`src/rtl/pwm_fade_sequencer.sv`:
```
// Fade sequencer feeding the Pwm register bank: keeps a current and a target
// duty per channel and, on every rate tick, walks each unsettled channel one
// LSB toward its target, issuing each new duty as a one-cycle write strobe.
module pwm_fade_sequencer #(
  parameter int unsigned Resolution   = 8,
  parameter int unsigned AddressWidth = 2,
  parameter int unsigned RateWidth    = 16
) (
  input  logic                    clk,
  input  logic                    rst,
  input  logic                    tgt_we,
  input  logic [AddressWidth-1:0] tgt_addr,
  input  logic [Resolution-1:0]   tgt_data,
  input  logic                    rate_we,
  input  logic [RateWidth-1:0]    rate_data,
  output logic                    pwm_ce,
  output logic [AddressWidth-1:0] pwm_addr,
  output logic [Resolution-1:0]   pwm_data,
  output logic                    busy,
  output logic                    settled
);

  localparam int unsigned N = 2 ** AddressWidth;

  typedef enum logic [1:0] {
    IDLE  = 2'd0,
    CHECK = 2'd1,
    WRITE = 2'd2
  } state_t;

  state_t                  state, state_next;
  logic [AddressWidth-1:0] idx, idx_next;
  logic                    pending, pending_next;

  logic [Resolution-1:0]   current [N];
  logic [Resolution-1:0]   target  [N];
  logic [RateWidth-1:0]    rate;
  logic [RateWidth-1:0]    divider;

  logic                    tick_c;
  logic                    last_c;
  logic                    advance_c;
  logic                    cur_we_c;
  logic [Resolution-1:0]   cur_new_c;
  logic                    ce_next;
  logic [AddressWidth-1:0] addr_next;
  logic [Resolution-1:0]   data_next;

  assign tick_c = (divider == rate);
  assign last_c = (idx == AddressWidth'(N - 1));

  // Rate register and free-running tick divider; a rate write restarts the period.
  always_ff @(posedge clk or posedge rst) begin
    if (rst) begin
      rate    <= '1;
      divider <= '0;
    end else begin
      if (rate_we) begin
        rate <= rate_data;
      end
      if (rate_we || tick_c) begin
        divider <= '0;
      end else begin
        divider <= divider + RateWidth'(1);
      end
    end
  end

  // Target duties, writable by software at any time.
  always_ff @(posedge clk or posedge rst) begin
    if (rst) begin
      for (int i = 0; i < int'(N); i++) begin
        target[i] <= '0;
      end
    end else if (tgt_we) begin
      target[tgt_addr] <= tgt_data;
    end
  end

  // Current duties, stepped by the scan FSM.
  always_ff @(posedge clk or posedge rst) begin
    if (rst) begin
      for (int i = 0; i < int'(N); i++) begin
        current[i] <= '0;
      end
    end else if (cur_we_c) begin
      current[idx] <= cur_new_c;
    end
  end

  // FSM state, pending tick, and registered Pwm write port.
  always_ff @(posedge clk or posedge rst) begin
    if (rst) begin
      state    <= IDLE;
      idx      <= '0;
      pending  <= 1'b0;
      busy     <= 1'b0;
      pwm_ce   <= 1'b0;
      pwm_addr <= '0;
      pwm_data <= '0;
    end else begin
      state    <= state_next;
      idx      <= idx_next;
      pending  <= pending_next;
      busy     <= (state_next != IDLE);
      pwm_ce   <= ce_next;
      pwm_addr <= addr_next;
      pwm_data <= data_next;
    end
  end

  // Scan next-state: one channel per CHECK, one-cycle WRITE for each step taken.
  always_comb begin
    state_next   = state;
    idx_next     = idx;
    pending_next = pending;
    advance_c    = 1'b0;
    cur_we_c     = 1'b0;
    cur_new_c    = current[idx];
    ce_next      = 1'b0;
    addr_next    = pwm_addr;
    data_next    = pwm_data;

    case (state)
      IDLE: begin
        if (tick_c || pending) begin
          state_next   = CHECK;
          idx_next     = '0;
          pending_next = 1'b0;
        end
      end
      CHECK: begin
        if (current[idx] != target[idx]) begin
          cur_we_c     = 1'b1;
          cur_new_c    = (target[idx] > current[idx]) ?
                         current[idx] + Resolution'(1) :
                         current[idx] - Resolution'(1);
          ce_next      = 1'b1;
          addr_next    = idx;
          data_next    = cur_new_c;
          state_next   = WRITE;
          pending_next = pending || tick_c;
        end else begin
          advance_c = 1'b1;
        end
      end
      WRITE: begin
        advance_c = 1'b1;
      end
      default: begin
        state_next = IDLE;
      end
    endcase

    // Move to the next channel; at the end of a scan restart at once if a tick is due,
    // so back-to-back scans never pass through IDLE.
    if (advance_c) begin
      if (last_c) begin
        idx_next = '0;
        if (pending || tick_c) begin
          state_next   = CHECK;
          pending_next = pending && tick_c;
        end else begin
          state_next   = IDLE;
        end
      end else begin
        state_next   = CHECK;
        idx_next     = idx + AddressWidth'(1);
        pending_next = pending || tick_c;
      end
    end
  end

  // All channels at target.
  always_comb begin
    settled = 1'b1;
    for (int i = 0; i < int'(N); i++) begin
      if (current[i] != target[i]) begin
        settled = 1'b0;
      end
    end
  end

endmodule

```
`config.mk`:
```
export PLATFORM = ihp-sg13g2
export DESIGN_NAME = pwm_fade_sequencer
export DESIGN_NICKNAME = d
export VERILOG_FILES = /design/src/rtl/pwm_fade_sequencer.sv
export SDC_FILE = /design/constraint.sdc
export NUM_CORES = 1
export LEC_CHECK = 0
export ABC_AREA = 1
export CORE_AREA = 20 20 154 157
export DETAILED_ROUTE_END_ITERATION = 7
export DIE_AREA = 0 0 174 177
export DONT_BUFFER_PORTS = 1
export PLACE_DENSITY_LB_ADDON = 0.15
export SLEW_MARGIN = 20
export SYNTH_ARGS = -nofsm -noshare
export SYNTH_HDL_FRONTEND = slang
export SYNTH_SLANG_ARGS = --single-unit
```
`constraint.sdc`:
```
create_clock -name clk -period 3.7 [get_ports clk]
set_clock_uncertainty 0.05 [all_clocks]
set_input_delay 0 -clock clk [delete_from_list [all_inputs] [get_ports clk]]
set_output_delay 0 -clock clk [all_outputs]
set_load 0.05 [all_outputs]
```
`ihp-sg13g2_excerpts/config.mk`:
```
# From ihp-sg13g2/config.mk (excerpt)
# The design's config.mk overrides what is set with ?=.
export DONT_USE_CELLS += \
sg13g2_lgcp_1 \
sg13g2_sighold \
sg13g2_slgcp_1 \
sg13g2_dfrbp_2
export MIN_ROUTING_LAYER    ?= Metal2
export MAX_ROUTING_LAYER    ?= Metal5
```
`ihp-sg13g2_excerpts/tech.lef`:
```
# From ihp-sg13g2/lef/sg13g2_tech.lef (excerpt)
LAYER Metal2
  TYPE ROUTING ;
  DIRECTION VERTICAL ;
  PITCH 0.48 ;
  WIDTH 0.20 ;
END Metal2
LAYER Metal3
  TYPE ROUTING ;
  DIRECTION HORIZONTAL ;
  PITCH 0.42 ;
  WIDTH 0.20 ;
END Metal3
LAYER Metal4
  TYPE ROUTING ;
  DIRECTION VERTICAL ;
  PITCH 0.48 ;
  WIDTH 0.20 ;
END Metal4
LAYER Metal5
  TYPE ROUTING ;
  DIRECTION HORIZONTAL ;
  PITCH 0.42 ;
  WIDTH 0.20 ;
END Metal5
# From ihp-sg13g2/lef/sg13g2_stdcell.lef (excerpt)
SITE CoreSite
  CLASS CORE ;
  SIZE 0.48 BY 3.78 ;
END CoreSite
```
`ihp-sg13g2_excerpts/setRC.tcl`:
```
# From ihp-sg13g2/setRC.tcl (excerpt)
# kohm/um and pF/um, for estimates until the routed wires are extracted.
set_layer_rc -layer Metal2 -resistance 2.53519E-03 -capacitance 1.69121E-04
set_layer_rc -layer Metal3 -resistance 1.54329E-03 -capacitance 1.82832E-04
set_layer_rc -layer Metal4 -resistance 6.31424E-04 -capacitance 1.66454E-04
set_layer_rc -layer Metal5 -resistance 6.84051E-04 -capacitance 8.57431E-05
set_wire_rc -signal -resistance 2.07259E-03 -capacitance 1.73072E-04
set_wire_rc -clock -resistance 2.48603E-03 -capacitance 1.44812E-04
```
`ihp-sg13g2_excerpts/cells.lib`:
```
/* An excerpt, not the whole library; the values are those that the flow read. It holds, for a
   selection of cell families, the type with the most total area after synthesis. Some cells of the
   worst setup path after layout are included. Delay tables are given for some arcs of that path,
   cut to the rows and columns near its slews and loads. Further tables are examples, with their
   first few index points only. Other cells, attributes and tables are omitted. */
/* ihp-sg13g2/lib/sg13g2_stdcell_typ_1p20V_25C.lib */
library (sg13g2_stdcell_typ_1p20V_25C) {
  delay_model : table_lookup;
  capacitive_load_unit (1,pf);
  leakage_power_unit : "1pW";
  time_unit : "1ns";
  voltage_unit : "1V";
  nom_temperature : 25;
  nom_voltage : 1.2;
  operating_conditions (sg13g2_stdcell_typ_1p20V_25C) {
    process : 1;
    temperature : 25;
    voltage : 1.2;
  }
  lu_table_template (TIMING_DELAY_7x7ds1) {
    variable_1 : input_net_transition;
    variable_2 : total_output_net_capacitance;
  }
  power_lut_template (passive_POWER_7x1ds1) {
    variable_1 : input_transition_time;
  }
  cell (sg13g2_a21oi_1) {
    area : 9.072;
    cell_leakage_power : 114.477;
    pin (Y) {
      direction : "output";
      function : "!((A1*A2)+B1)";
      max_capacitance : 0.3;
    }
    pin (A1) {
      direction : "input";
      capacitance : 0.00301392;
    }
    pin (A2) {
      direction : "input";
      capacitance : 0.00304949;
    }
    pin (B1) {
      direction : "input";
      capacitance : 0.00287829;
    }
  }
  cell (sg13g2_a21oi_2) {
    area : 14.5152;
    pin (Y) {
      direction : "output";
      function : "!((A1*A2)+B1)";
      max_capacitance : 0.6;
      timing () {
        related_pin : "A1";
        timing_sense : negative_unate;
        timing_type : combinational;
        cell_rise (TIMING_DELAY_7x7ds1) {
          index_1 ("0.174, 0.3294");
          index_2 ("0.001, 0.0468");
          values ( \
            "0.0802396, 0.238021", \
            "0.0951889, 0.285704" \
          );
        }
      }
    }
    pin (A1) {
      direction : "input";
      capacitance : 0.00581304;
    }
    pin (A2) {
      direction : "input";
      capacitance : 0.00608028;
    }
    pin (B1) {
      direction : "input";
      capacitance : 0.00564011;
    }
  }
  cell (sg13g2_buf_1) {
    area : 7.2576;
    pin (X) {
      direction : "output";
      function : "A";
      max_capacitance : 0.3;
      timing () {
        related_pin : "A";
        timing_sense : positive_unate;
        timing_type : combinational;
        cell_fall (TIMING_DELAY_7x7ds1) {
          index_1 ("0.0966, 0.174, 0.3294");
          index_2 ("0.0234, 0.039, 0.0648, 0.108");
          values ( \
            "0.142136, 0.177085, 0.234525, 0.330515", \
            "0.163464, 0.198522, 0.256115, 0.352066", \
            "0.194589, 0.229552, 0.287209, 0.383192" \
          );
        }
      }
    }
    pin (A) {
      direction : "input";
      capacitance : 0.00226339;
    }
  }
  cell (sg13g2_dfrbpq_1) {
    area : 48.9888;
    cell_leakage_power : 510.516;
    pin (Q) {
      direction : "output";
      function : "IQ";
      max_capacitance : 0.3;
    }
    pin (CLK) {
      direction : "input";
      capacitance : 0.00276968;
      internal_power () {
        rise_power (passive_POWER_7x1ds1) {
          index_1 ("0.0186, 0.0966, 0.174");
          values ( \
            "0.0110468, 0.0106605, 0.0106869" \
          );
        }
      }
    }
    pin (D) {
      direction : "input";
      capacitance : 0.00141962;
    }
    pin (RESET_B) {
      direction : "input";
      capacitance : 0.00508666;
    }
    ff (IQ,IQN) {
      clear : "RESET_B'";
      clocked_on : "CLK";
      next_state : "D";
    }
  }
  cell (sg13g2_nand2_1) {
    area : 7.2576;
    cell_leakage_power : 81.2456;
    pin (Y) {
      direction : "output";
      function : "!(A*B)";
      max_capacitance : 0.3;
    }
    pin (A) {
      direction : "input";
      capacitance : 0.00288593;
    }
    pin (B) {
      direction : "input";
      capacitance : 0.00297812;
    }
  }
  cell (sg13g2_nand3_1) {
    area : 9.072;
    pin (Y) {
      direction : "output";
      function : "!(A*B*C)";
      max_capacitance : 0.3;
      timing () {
        related_pin : "A";
        timing_sense : negative_unate;
        timing_type : combinational;
        cell_rise (TIMING_DELAY_7x7ds1) {
          index_1 ("0.0966, 0.174");
          index_2 ("0.001, 0.0234, 0.039");
          values ( \
            "0.0492942, 0.132368, 0.176997", \
            "0.0610425, 0.166523, 0.216295" \
          );
        }
      }
    }
    pin (A) {
      direction : "input";
      capacitance : 0.00287977;
    }
    pin (B) {
      direction : "input";
      capacitance : 0.00300949;
    }
    pin (C) {
      direction : "input";
      capacitance : 0.00297917;
    }
  }
  cell (sg13g2_nor2_1) {
    area : 7.2576;
    cell_leakage_power : 82.9235;
    pin (Y) {
      direction : "output";
      function : "!(A+B)";
      max_capacitance : 0.3;
      timing () {
        related_pin : "A";
        timing_sense : negative_unate;
        timing_type : combinational;
        cell_rise (TIMING_DELAY_7x7ds1) {
          index_1 ("0.0186, 0.0966");
          index_2 ("0.001, 0.0234");
          values ( \
            "0.0419479, 0.172917", \
            "0.0656106, 0.20404" \
          );
        }
      }
    }
    pin (A) {
      direction : "input";
      capacitance : 0.00304068;
    }
    pin (B) {
      direction : "input";
      capacitance : 0.00291906;
    }
  }
  cell (sg13g2_o21ai_1) {
    area : 9.072;
    cell_leakage_power : 126.64;
    pin (Y) {
      direction : "output";
      function : "!((A1+A2)*B1)";
      max_capacitance : 0.3;
    }
    pin (A1) {
      direction : "input";
      capacitance : 0.00337155;
    }
    pin (A2) {
      direction : "input";
      capacitance : 0.0033406;
    }
    pin (B1) {
      direction : "input";
      capacitance : 0.00320963;
    }
  }
}
```
Yosys cells after proc, flatten, opt, wreduce, memory -nomap -nowiden
Cells that the tools add are included.
{"block": "op_classes", "mux": 40, "order_cmp": 5, "bitwise_logic": 2, "eq_ne": 9, "n_reduce_logical": 11, "add_sub_neg": 4}
{"cell": "8-bit 2-to-1 mux", "count": 9}
{"cell": "32-bit bitwise mux", "count": 2}
{"cell": "8-bit inequality test", "count": 5}
{"cell": "8-bit binary-select mux with 2-bit select", "count": 2}
{"cell": "8-bit demux with 2-bit select", "count": 2}
{"cell": "16-bit by 1-bit adder with 16-bit output, second input constant", "count": 1}
{"cell": "16-bit == test", "count": 1}
{"cell": "16-bit 2-to-1 mux", "count": 1}
{"cell": "2-bit 2-to-1 mux", "count": 8}
{"cell": "1-bit 2-to-1 mux", "count": 13}
{"cell": "8-bit by 1-bit adder with 8-bit output, second input constant", "count": 1}
{"cell": "8-bit > comparator", "count": 1}
{"cell": "8-bit by 1-bit subtractor with 8-bit output, second input constant", "count": 1}
{"cell": "3-bit >= comparator, second input constant", "count": 2}
{"cell": "3-bit by 1-bit < comparator with 1-bit output, second input constant", "count": 2}
{"cell": "2-bit NOT with 3-bit output", "count": 2}
{"cell": "2-bit one-hot mux with 3 select lines", "count": 1}
{"cell": "2-bit nonzero test", "count": 3}
{"cell": "2-bit == test, second input constant", "count": 2}
{"cell": "1-bit one-hot mux with 2 select lines", "count": 2}
{"cell": "2-bit AND reduction", "count": 2}
{"cell": "1-bit logical AND", "count": 3}
{"cell": "2-bit by 1-bit adder with 2-bit output, second input constant", "count": 1}
{"cell": "2-bit by 1-bit == test with 1-bit output, second input constant", "count": 1}
{"cell": "other kinds (2)", "count": 3}
{"block": "totals", "register_bits": 113}

Depth between registers and ports, before layout
{"block": "depth", "word_depth": 10, "ltp_mapped": 29, "depth_no_buf": 29}

Worst setup path after synthesis
OpenSTA, ideal clock, no wires.
{"block": "synth_path", "path_kind": "register to register", "startpoint": "register idx[0]", "endpoint": "register current[15] (netlist bit)", "n_path_buf": 4, "path_slack_ns": 1.708, "stages_incl_launch_ff": 23, "arrival_time_ns": 1.817, "required_ns": 3.525, "setup_time_ns": 0.125, "path_cell_list": "dfrbpq_1 -> buf_16 -> nor2_2 -> buf_8 -> nand2_1 -> o21ai_1 -> nor2_2 -> xnor2_1 -> nand2_1 -> nor2_2 -> nand3_1 -> buf_2 -> nand2_2 -> nor2_1 -> nor2_2 -> nand4_1 -> nand2_1 -> nand3_1 -> nand2_1 -> nand2_1 -> nand3_1 -> buf_4 -> a21oi_2"}
{"block": "synth_via", "elab_chain_cells": 9, "word_cells_on_any_way": 22, "classes_between": "2 x add/sub; 3 x order compare; 1 x eq/ne; 14 x mux; 1 x bitwise; 1 x reduce/logical"}
{"element": "start, declared", "line_no": "32", "rtl": "logic [AddressWidth-1:0] idx, idx_next;"}
{"element": "start signal, assigned", "line_no": "103", "rtl": "idx <= idx_next;"}
{"element": "2-bit NOT with 3-bit output (not written as such) (*)"}
{"element": "8-bit binary-select mux with 2-bit select, on equally long branches"}
{"element": "8-bit 2-to-1 mux, on equally long branches (2 in a row)"}
{"element": "8-bit by 1-bit subtractor with 8-bit output (tied with other cells)", "line_no": "137", "rtl": "current[idx] - Resolution'(1);"}
{"element": "8-bit 2-to-1 mux", "line_no": "135", "rtl": "cur_new_c = (target[idx] > current[idx]) ?"}
{"element": "8-bit 2-to-1 mux", "line_no": "133", "rtl": "if (current[idx] != target[idx]) begin"}
{"element": "8-bit 2-to-1 mux", "line_no": "124", "rtl": "case (state)"}
{"element": "32-bit bitwise mux", "line_no": "87", "rtl": "current[idx] <= cur_new_c;"}
{"element": "end signal, assigned by index", "line_no": "87"}
{"element": "end, declared", "line_no": "35", "rtl": "logic [Resolution-1:0] current [N];"}
Every way passes the cells marked *; elsewhere a longest branch is shown, timed or not. The select of a mux whose other input is x is not followed.
A chain may end at the register's enable or synchronous reset.

Worst setup path in the final report
Same ends and word-level chain as after synthesis.

The excerpt's cells in the synthesized netlist
{"cell_type": "dfrbpq_1", "count": 112, "area_um2": 5486.7}
{"cell_type": "nand2_1", "count": 154, "area_um2": 1117.7}
{"cell_type": "nor2_1", "count": 106, "area_um2": 769.3}
{"cell_type": "o21ai_1", "count": 73, "area_um2": 662.3}
{"cell_type": "a21oi_1", "count": 48, "area_um2": 435.5}
{"cell_type": "nand3_1", "count": 25, "area_um2": 226.8}
{"cell_type": "buf_1", "count": 18, "area_um2": 130.6}
{"cell_type": "a21oi_2", "count": 4, "area_um2": 58.1}
{"cell_type": "other types (24)", "count": 230, "area_um2": 2333.2}
{"cell_type": "total", "count": 770, "area_um2": 11220.1}

Slew, load and delay along the final worst setup path
With extracted wires. A load is pins plus wire; the timer also models wire resistance, so a delay can differ from the table's value at that load.
{"block": "layout_path_start", "path_kind": "register to register", "launch_clk_at_ns": 0.3396}
{"cell_type": "dfrbpq_1", "pins": "CLK -> Q", "edges": "rise -> rise", "wire_delay_in_ns": 0.0000, "input_slew_ns": 0.0373, "fanout": 5, "output_load_pF": 0.0262, "arc_delay_ns": 0.2383, "out_arrival_ns": 0.5779}
{"cell_type": "buf_1", "pins": "A -> X", "edges": "rise -> rise", "wire_delay_in_ns": 0.0003, "input_slew_ns": 0.1123, "fanout": 7, "output_load_pF": 0.0540, "arc_delay_ns": 0.2386, "out_arrival_ns": 0.8168}
{"cell_type": "nor2_2", "pins": "A -> Y", "edges": "rise -> fall", "wire_delay_in_ns": 0.0005, "input_slew_ns": 0.2242, "fanout": 8, "output_load_pF": 0.0328, "arc_delay_ns": 0.1510, "out_arrival_ns": 0.9682}
{"cell_type": "buf_1", "pins": "A -> X", "edges": "fall -> fall", "wire_delay_in_ns": 0.0004, "input_slew_ns": 0.1021, "fanout": 8, "output_load_pF": 0.0425, "arc_delay_ns": 0.1860, "out_arrival_ns": 1.1546}
{"cell_type": "nand2_1", "pins": "A -> Y", "edges": "fall -> rise", "wire_delay_in_ns": 0.0007, "input_slew_ns": 0.1367, "fanout": 1, "output_load_pF": 0.0042, "arc_delay_ns": 0.0631, "out_arrival_ns": 1.2184}
{"cell_type": "o21ai_1", "pins": "B1 -> Y", "edges": "rise -> fall", "wire_delay_in_ns": 0.0000, "input_slew_ns": 0.0487, "fanout": 2, "output_load_pF": 0.0094, "arc_delay_ns": 0.0767, "out_arrival_ns": 1.2951}
{"cell_type": "nor2_1", "pins": "A -> Y", "edges": "fall -> rise", "wire_delay_in_ns": 0.0001, "input_slew_ns": 0.0806, "fanout": 4, "output_load_pF": 0.0203, "arc_delay_ns": 0.1784, "out_arrival_ns": 1.4736}
{"cell_type": "nor2_2", "pins": "A -> Y", "edges": "rise -> fall", "wire_delay_in_ns": 0.0002, "input_slew_ns": 0.1858, "fanout": 2, "output_load_pF": 0.0128, "arc_delay_ns": 0.0953, "out_arrival_ns": 1.5692}
{"cell_type": "nor2_2", "pins": "A -> Y", "edges": "fall -> rise", "wire_delay_in_ns": 0.0001, "input_slew_ns": 0.0610, "fanout": 1, "output_load_pF": 0.0064, "arc_delay_ns": 0.0693, "out_arrival_ns": 1.6386}
{"cell_type": "nand2_2", "pins": "A -> Y", "edges": "rise -> fall", "wire_delay_in_ns": 0.0001, "input_slew_ns": 0.0488, "fanout": 1, "output_load_pF": 0.0060, "arc_delay_ns": 0.0478, "out_arrival_ns": 1.6864}
{"cell_type": "nor2_2", "pins": "B -> Y", "edges": "fall -> rise", "wire_delay_in_ns": 0.0000, "input_slew_ns": 0.0351, "fanout": 2, "output_load_pF": 0.0090, "arc_delay_ns": 0.0609, "out_arrival_ns": 1.7473}
{"cell_type": "nand3_1", "pins": "A -> Y", "edges": "rise -> fall", "wire_delay_in_ns": 0.0001, "input_slew_ns": 0.0562, "fanout": 5, "output_load_pF": 0.0221, "arc_delay_ns": 0.1898, "out_arrival_ns": 1.9372}
{"cell_type": "nand2_2", "pins": "B -> Y", "edges": "fall -> rise", "wire_delay_in_ns": 0.0002, "input_slew_ns": 0.2014, "fanout": 7, "output_load_pF": 0.0390, "arc_delay_ns": 0.1579, "out_arrival_ns": 2.0953}
{"cell_type": "nor2_1", "pins": "B -> Y", "edges": "rise -> fall", "wire_delay_in_ns": 0.0003, "input_slew_ns": 0.1273, "fanout": 2, "output_load_pF": 0.0127, "arc_delay_ns": 0.0923, "out_arrival_ns": 2.1879}
{"cell_type": "nor2_2", "pins": "A -> Y", "edges": "fall -> rise", "wire_delay_in_ns": 0.0001, "input_slew_ns": 0.0665, "fanout": 3, "output_load_pF": 0.0140, "arc_delay_ns": 0.0949, "out_arrival_ns": 2.2830}
{"cell_type": "nand4_1", "pins": "D -> Y", "edges": "rise -> fall", "wire_delay_in_ns": 0.0002, "input_slew_ns": 0.0778, "fanout": 2, "output_load_pF": 0.0086, "arc_delay_ns": 0.1635, "out_arrival_ns": 2.4467}
{"cell_type": "nand2_1", "pins": "A -> Y", "edges": "fall -> rise", "wire_delay_in_ns": 0.0001, "input_slew_ns": 0.1300, "fanout": 2, "output_load_pF": 0.0078, "arc_delay_ns": 0.0771, "out_arrival_ns": 2.5238}
{"cell_type": "nand3_1", "pins": "A -> Y", "edges": "rise -> fall", "wire_delay_in_ns": 0.0001, "input_slew_ns": 0.0597, "fanout": 2, "output_load_pF": 0.0089, "arc_delay_ns": 0.1076, "out_arrival_ns": 2.6315}
{"cell_type": "nand3_1", "pins": "A -> Y", "edges": "fall -> rise", "wire_delay_in_ns": 0.0001, "input_slew_ns": 0.1024, "fanout": 1, "output_load_pF": 0.0040, "arc_delay_ns": 0.0614, "out_arrival_ns": 2.6931}
{"cell_type": "nand3_1", "pins": "B -> Y", "edges": "rise -> fall", "wire_delay_in_ns": 0.0000, "input_slew_ns": 0.0461, "fanout": 5, "output_load_pF": 0.0375, "arc_delay_ns": 0.2844, "out_arrival_ns": 2.9775}
{"cell_type": "a21oi_2", "pins": "A1 -> Y", "edges": "fall -> rise", "wire_delay_in_ns": 0.0009, "input_slew_ns": 0.3235, "fanout": 1, "output_load_pF": 0.0033, "arc_delay_ns": 0.1041, "out_arrival_ns": 3.0825}
{"block": "layout_path_end", "arrival_time_ns": 3.0825, "required_ns": 3.8588, "path_slack_ns": 0.7764}

==> impl_metrics.py <==
metrics = {
    "synthesis": {
        "yosys.area_share.simple": 0.261,
        "ys_seq_area_frac": 0.489,
        "synth_comb_area_leader": "simple AND/OR/NAND/NOR gates",
        "synth.avg_cell_area_um2": 14.6,
        "syn_area_um2": 11200,
        "ys_types": 32,
        "synth_warnings": 1,
        "ys_ff_latch": 112,
        "synth_compound_area_frac": 0.117,
        "syn_inst": 770,
        "synthesis.nets": 800,
        "synthXorXnorAreaFrac": 0.0517,
        "muxShareOfSynthArea": 0.00162,
    },
    "critical_path": {
        "crit_type": "flop to flop",
        "r2r_slack_ns": 0.78,
        "cp_data_required_time_ns": 3.86,
        "crit_chain": "buf_1 > nor2_2 > buf_1 > nand2_1 > o21ai_1 > nor2_1 > nor2_2 > nor2_2 > nand2_2 > nor2_2 > nand3_1 > nand2_2 > nor2_1 > nor2_2 > nand4_1 > nand2_1 > nand3_1 > nand3_1 > nand3_1 > a21oi_2",
        "max_stage_delay_ns": 0.28,
        "cp-start-kind": "flop",
        "reg2reg_from": "idx[0]$_DFFE_PP0P_",
        "arrival_ns": 3.08,
        "path_common_cell": "nor2_2",
        "crit_path_top_delay_cell": "nand3_1",
        "worstSetupEndpointType": "flop",
        "timing.rr.end": "current[15]$_DFFE_PP0P_",
        "crit_end": "current[15]$_DFFE_PP0P_",
        "startpoint": "idx[0]$_DFFE_PP0P_",
        "crit_fanout": 8,
        "r2r_cells": 20,
    },
    "global_route": {
        "grt_pass1_wl_um": 34000,
        "antenna_found_initial": 0,
        "grt_overflow_total": 0,
        "grt_max_degree": 34,
        "grtUsageTotal": 0.0958,
        "grt_pass1_vias": 5274,
    },
    "sta": {
        "min_period_over_period": 0.790,
        "setup_violations": 0,
        "post-route-min-period_ns": 2.92,
        "slew_violations": 0,
        "setup_tns_ns": 0,
        "drv_fanout": 1,
        "max_freq_mhz": 342,
        "rsz0062_at_grt": "no",
        "worst_pin_slew_ns": 1.02,
        "slew_headroom": 0.595,
        "finalHoldViolations": 0,
    },
    "detailed_routing": {
        "route.metal3.wl_um": 10100,
        "top_layer": "Metal4",
        "viasPerCell": 6.23,
        "wl_metal2_um": 10700,
        "dr.pass1.iters": 5,
        "vias": 5315,
        "detail_route.wirelength_um": 21500,
        "wl_per_cell_um": 25.2,
        "metal4_length_um": 680,
        "drtIter0Drc": 203,
        "drc": 0,
        "ant_nets": 0,
    },
    "clock_network": {
        "post-cts-setup-buffers": 0,
        "cts_max_level": 4,
        "cts_made_buffers": 17,
        "clock-sinks": 112,
        "cts-resized-gates": 0,
        "insertion_delay_ns": 0.34,
        "clock-root-buffer": "buf_4",
        "path_clk_slew_ns": 0.04,
        "cts_buffer_depth": 2,
        "tritoncts": "done",
    },
    "power_and_ir_drop": {
        "ir_drop_mv": 10.8,
        "powerDensity_nw_per_um2": 387,
        "power_leakage_nw": 409,
    },
    "place": {
        "place_congestion": 0.520,
        "dp_hpwl_um": 16500,
        "placed_cell_area_um2": 11200,
        "numPortBuffers": 0,
    },
    "floorplanning": {
        "tap-cell-count": 0,
        "io_pins": 43,
        "core_area_um2": 17700,
        "die_w_um": 174,
        "initial_core_util": 0.636,
        "die_area_um2": 30800,
        "fp.dieH_um": 177,
        "num_rows": 35,
    },
    "cells_and_area": {
        "final_cell_mix": "154 x nand2_1, 112 x dfrbpq_1, 106 x nor2_1",
        "mostFrequentLayoutCell": "nand2_1",
        "nets": 885,
        "drive_gt1_frac": 0.0633,
        "syn_to_final_growth_pct": 10.1,
        "final_area_um2": 12400,
        "antennaDiodeCount": 0,
    },
    "run_status": {
        "violations": "max-fanout violations",
        "status": "finished, violations left",
    },
    "hold_path": {
        "hold_class": "primary input to flop",
    },
    "flow_run": {
        "cap_viol_max_count": 0,
    },
}
==> routing by layer <==
layer   vias up  GRT usage
Metal1     2717          -
Metal2     2462      0.236
Metal3      136      0.157
Metal4        0          0
Metal5        -          0
==> worst max-delay path: cells and delay by family, from the launching register on <==
kind / cells / cell delay [ns]
compound gates: 2 / 0.18
buf+inv: 2 / 0.43
flops: 1 / 0.24
simple gates: 16 / 1.89
==> per-stage QoR <==
| stage | setup WS (ns) | utilization | std cells | power [W] | hold WS (ns) |
|---|---|---|---|---|---|
| floorplan | 1.52 | - | 770 | 0.00376 | 0.0265 |
| global placement | 0.982 | 0.632 | 787 | 0.00405 | 0.0278 |
| detailed placement | 0.834 | 0.632 | 787 | 0.00412 | 0.0287 |
| CTS | 0.805 | 0.700 | 853 | 0.00477 | 0.0439 |
| global route | 0.405 | 0.700 | 853 | 0.00508 | 0.0266 |
| finish | 0.776 | 0.700 | 853 | 0.00478 | 0.0496 |
==> what timing repair did <==
item,CTS,global route
setup endpoints to repair,0,0
endpoints found under the hold margin,60,0
hold buffers,49,0
==> sequential cells by signal, indices dropped and copies added (netlist names) <==
name	count
pwm_ce	1
current	32
pwm_addr	2
state	1
rate	16
pwm_data	8
target	32
divider	16
idx	2
pending	1
busy	1
==> layout make-up <==
| type | count | area [um^2] |
|---|---|---|
| multi-input combinational | 543 | 4840 |
| clock buffer | 17 | 392 |
| timing repair buffer | 97 | 1150 |
| inverter | 84 | 492 |
| sequential | 112 | 5490 |
| fill | 828 | 5300 |
==> where the power goes <==
| group | switching [W] | internal [W] | total (W) |
|---|---|---|---|
| clock | 0.000285 | 0.000327 | 0.000611 |
| sequential | 0.000301 | 0.00207 | 0.00237 |
| combinational | 0.00116 | 0.000649 | 0.00181 |
| total | 0.00174 | 0.00304 | 0.00478 |
==> cell families (layout without fill, tap and decap cells) <==
kind of cell / count (synthesis) / after routing
buffers and inverters: 115 / 198
AOI/OAI and AO/OA: 137 / 137
and+or+nand+nor: 365 / 365
xor gates and xnor gates: 40 / 40
DFF: 112 / 112
muxes: 1 / 1
==> worst min-delay path by stage <==
| stage | startpoint | to | slack [ns] | cells after the start |
|---|---|---|---|---|
| after global routing | rate_we | rate[12]$_DFFE_PP1P_ | 0.03 | 2 |
| final | rate_we | rate[12]$_DFFE_PP1P_ | 0.05 | 2 |
| after global placement | rate_data[0] | rate[0]$_DFFE_PP1P_ | 0.03 | 1 |
| after detailed placement | rate_data[2] | rate[2]$_DFFE_PP1P_ | 0.03 | 1 |
| after floorplan | rate_data[0] | rate[0]$_DFFE_PP1P_ | 0.03 | 1 |
| after CTS | rate_we | rate[10]$_DFFE_PP1P_ | 0.04 | 2 |
==> Yosys cell counts <==
master / instances / area share
a221oi_1: 5 / 0.0065
dfrbpq_1: 112 / 0.49
buf_16: 2 / 0.0081
buf_8: 4 / 0.0084
a21oi_2: 4 / 0.0052
a22oi_1: 3 / 0.0029
nor3_1: 20 / 0.016
and2_1: 2 / 0.0016
o21ai_1: 73 / 0.059
inv_2: 2 / 0.0013
mux2_1: 1 / 0.0016
a21oi_1: 48 / 0.039
buf_1: 18 / 0.012
inv_8: 2 / 0.0032
nand2_1: 154 / 0.10
nor2b_1: 12 / 0.0097
buf_2: 2 / 0.0016
nand4_1: 8 / 0.0078
inv_4: 1 / 0.00097
xor2_1: 11 / 0.014
inv_1: 79 / 0.038
xnor2_1: 29 / 0.038
nor3_2: 2 / 0.0029
a21o_1: 4 / 0.0045
nor2_2: 15 / 0.015
nand2_2: 11 / 0.011
nand3_1: 25 / 0.020
or3_1: 1 / 0.0011
nand2b_1: 6 / 0.0049
buf_4: 5 / 0.0065
nor4_1: 3 / 0.0029
nor2_1: 106 / 0.069
Power figures use the tool's default switching activity.
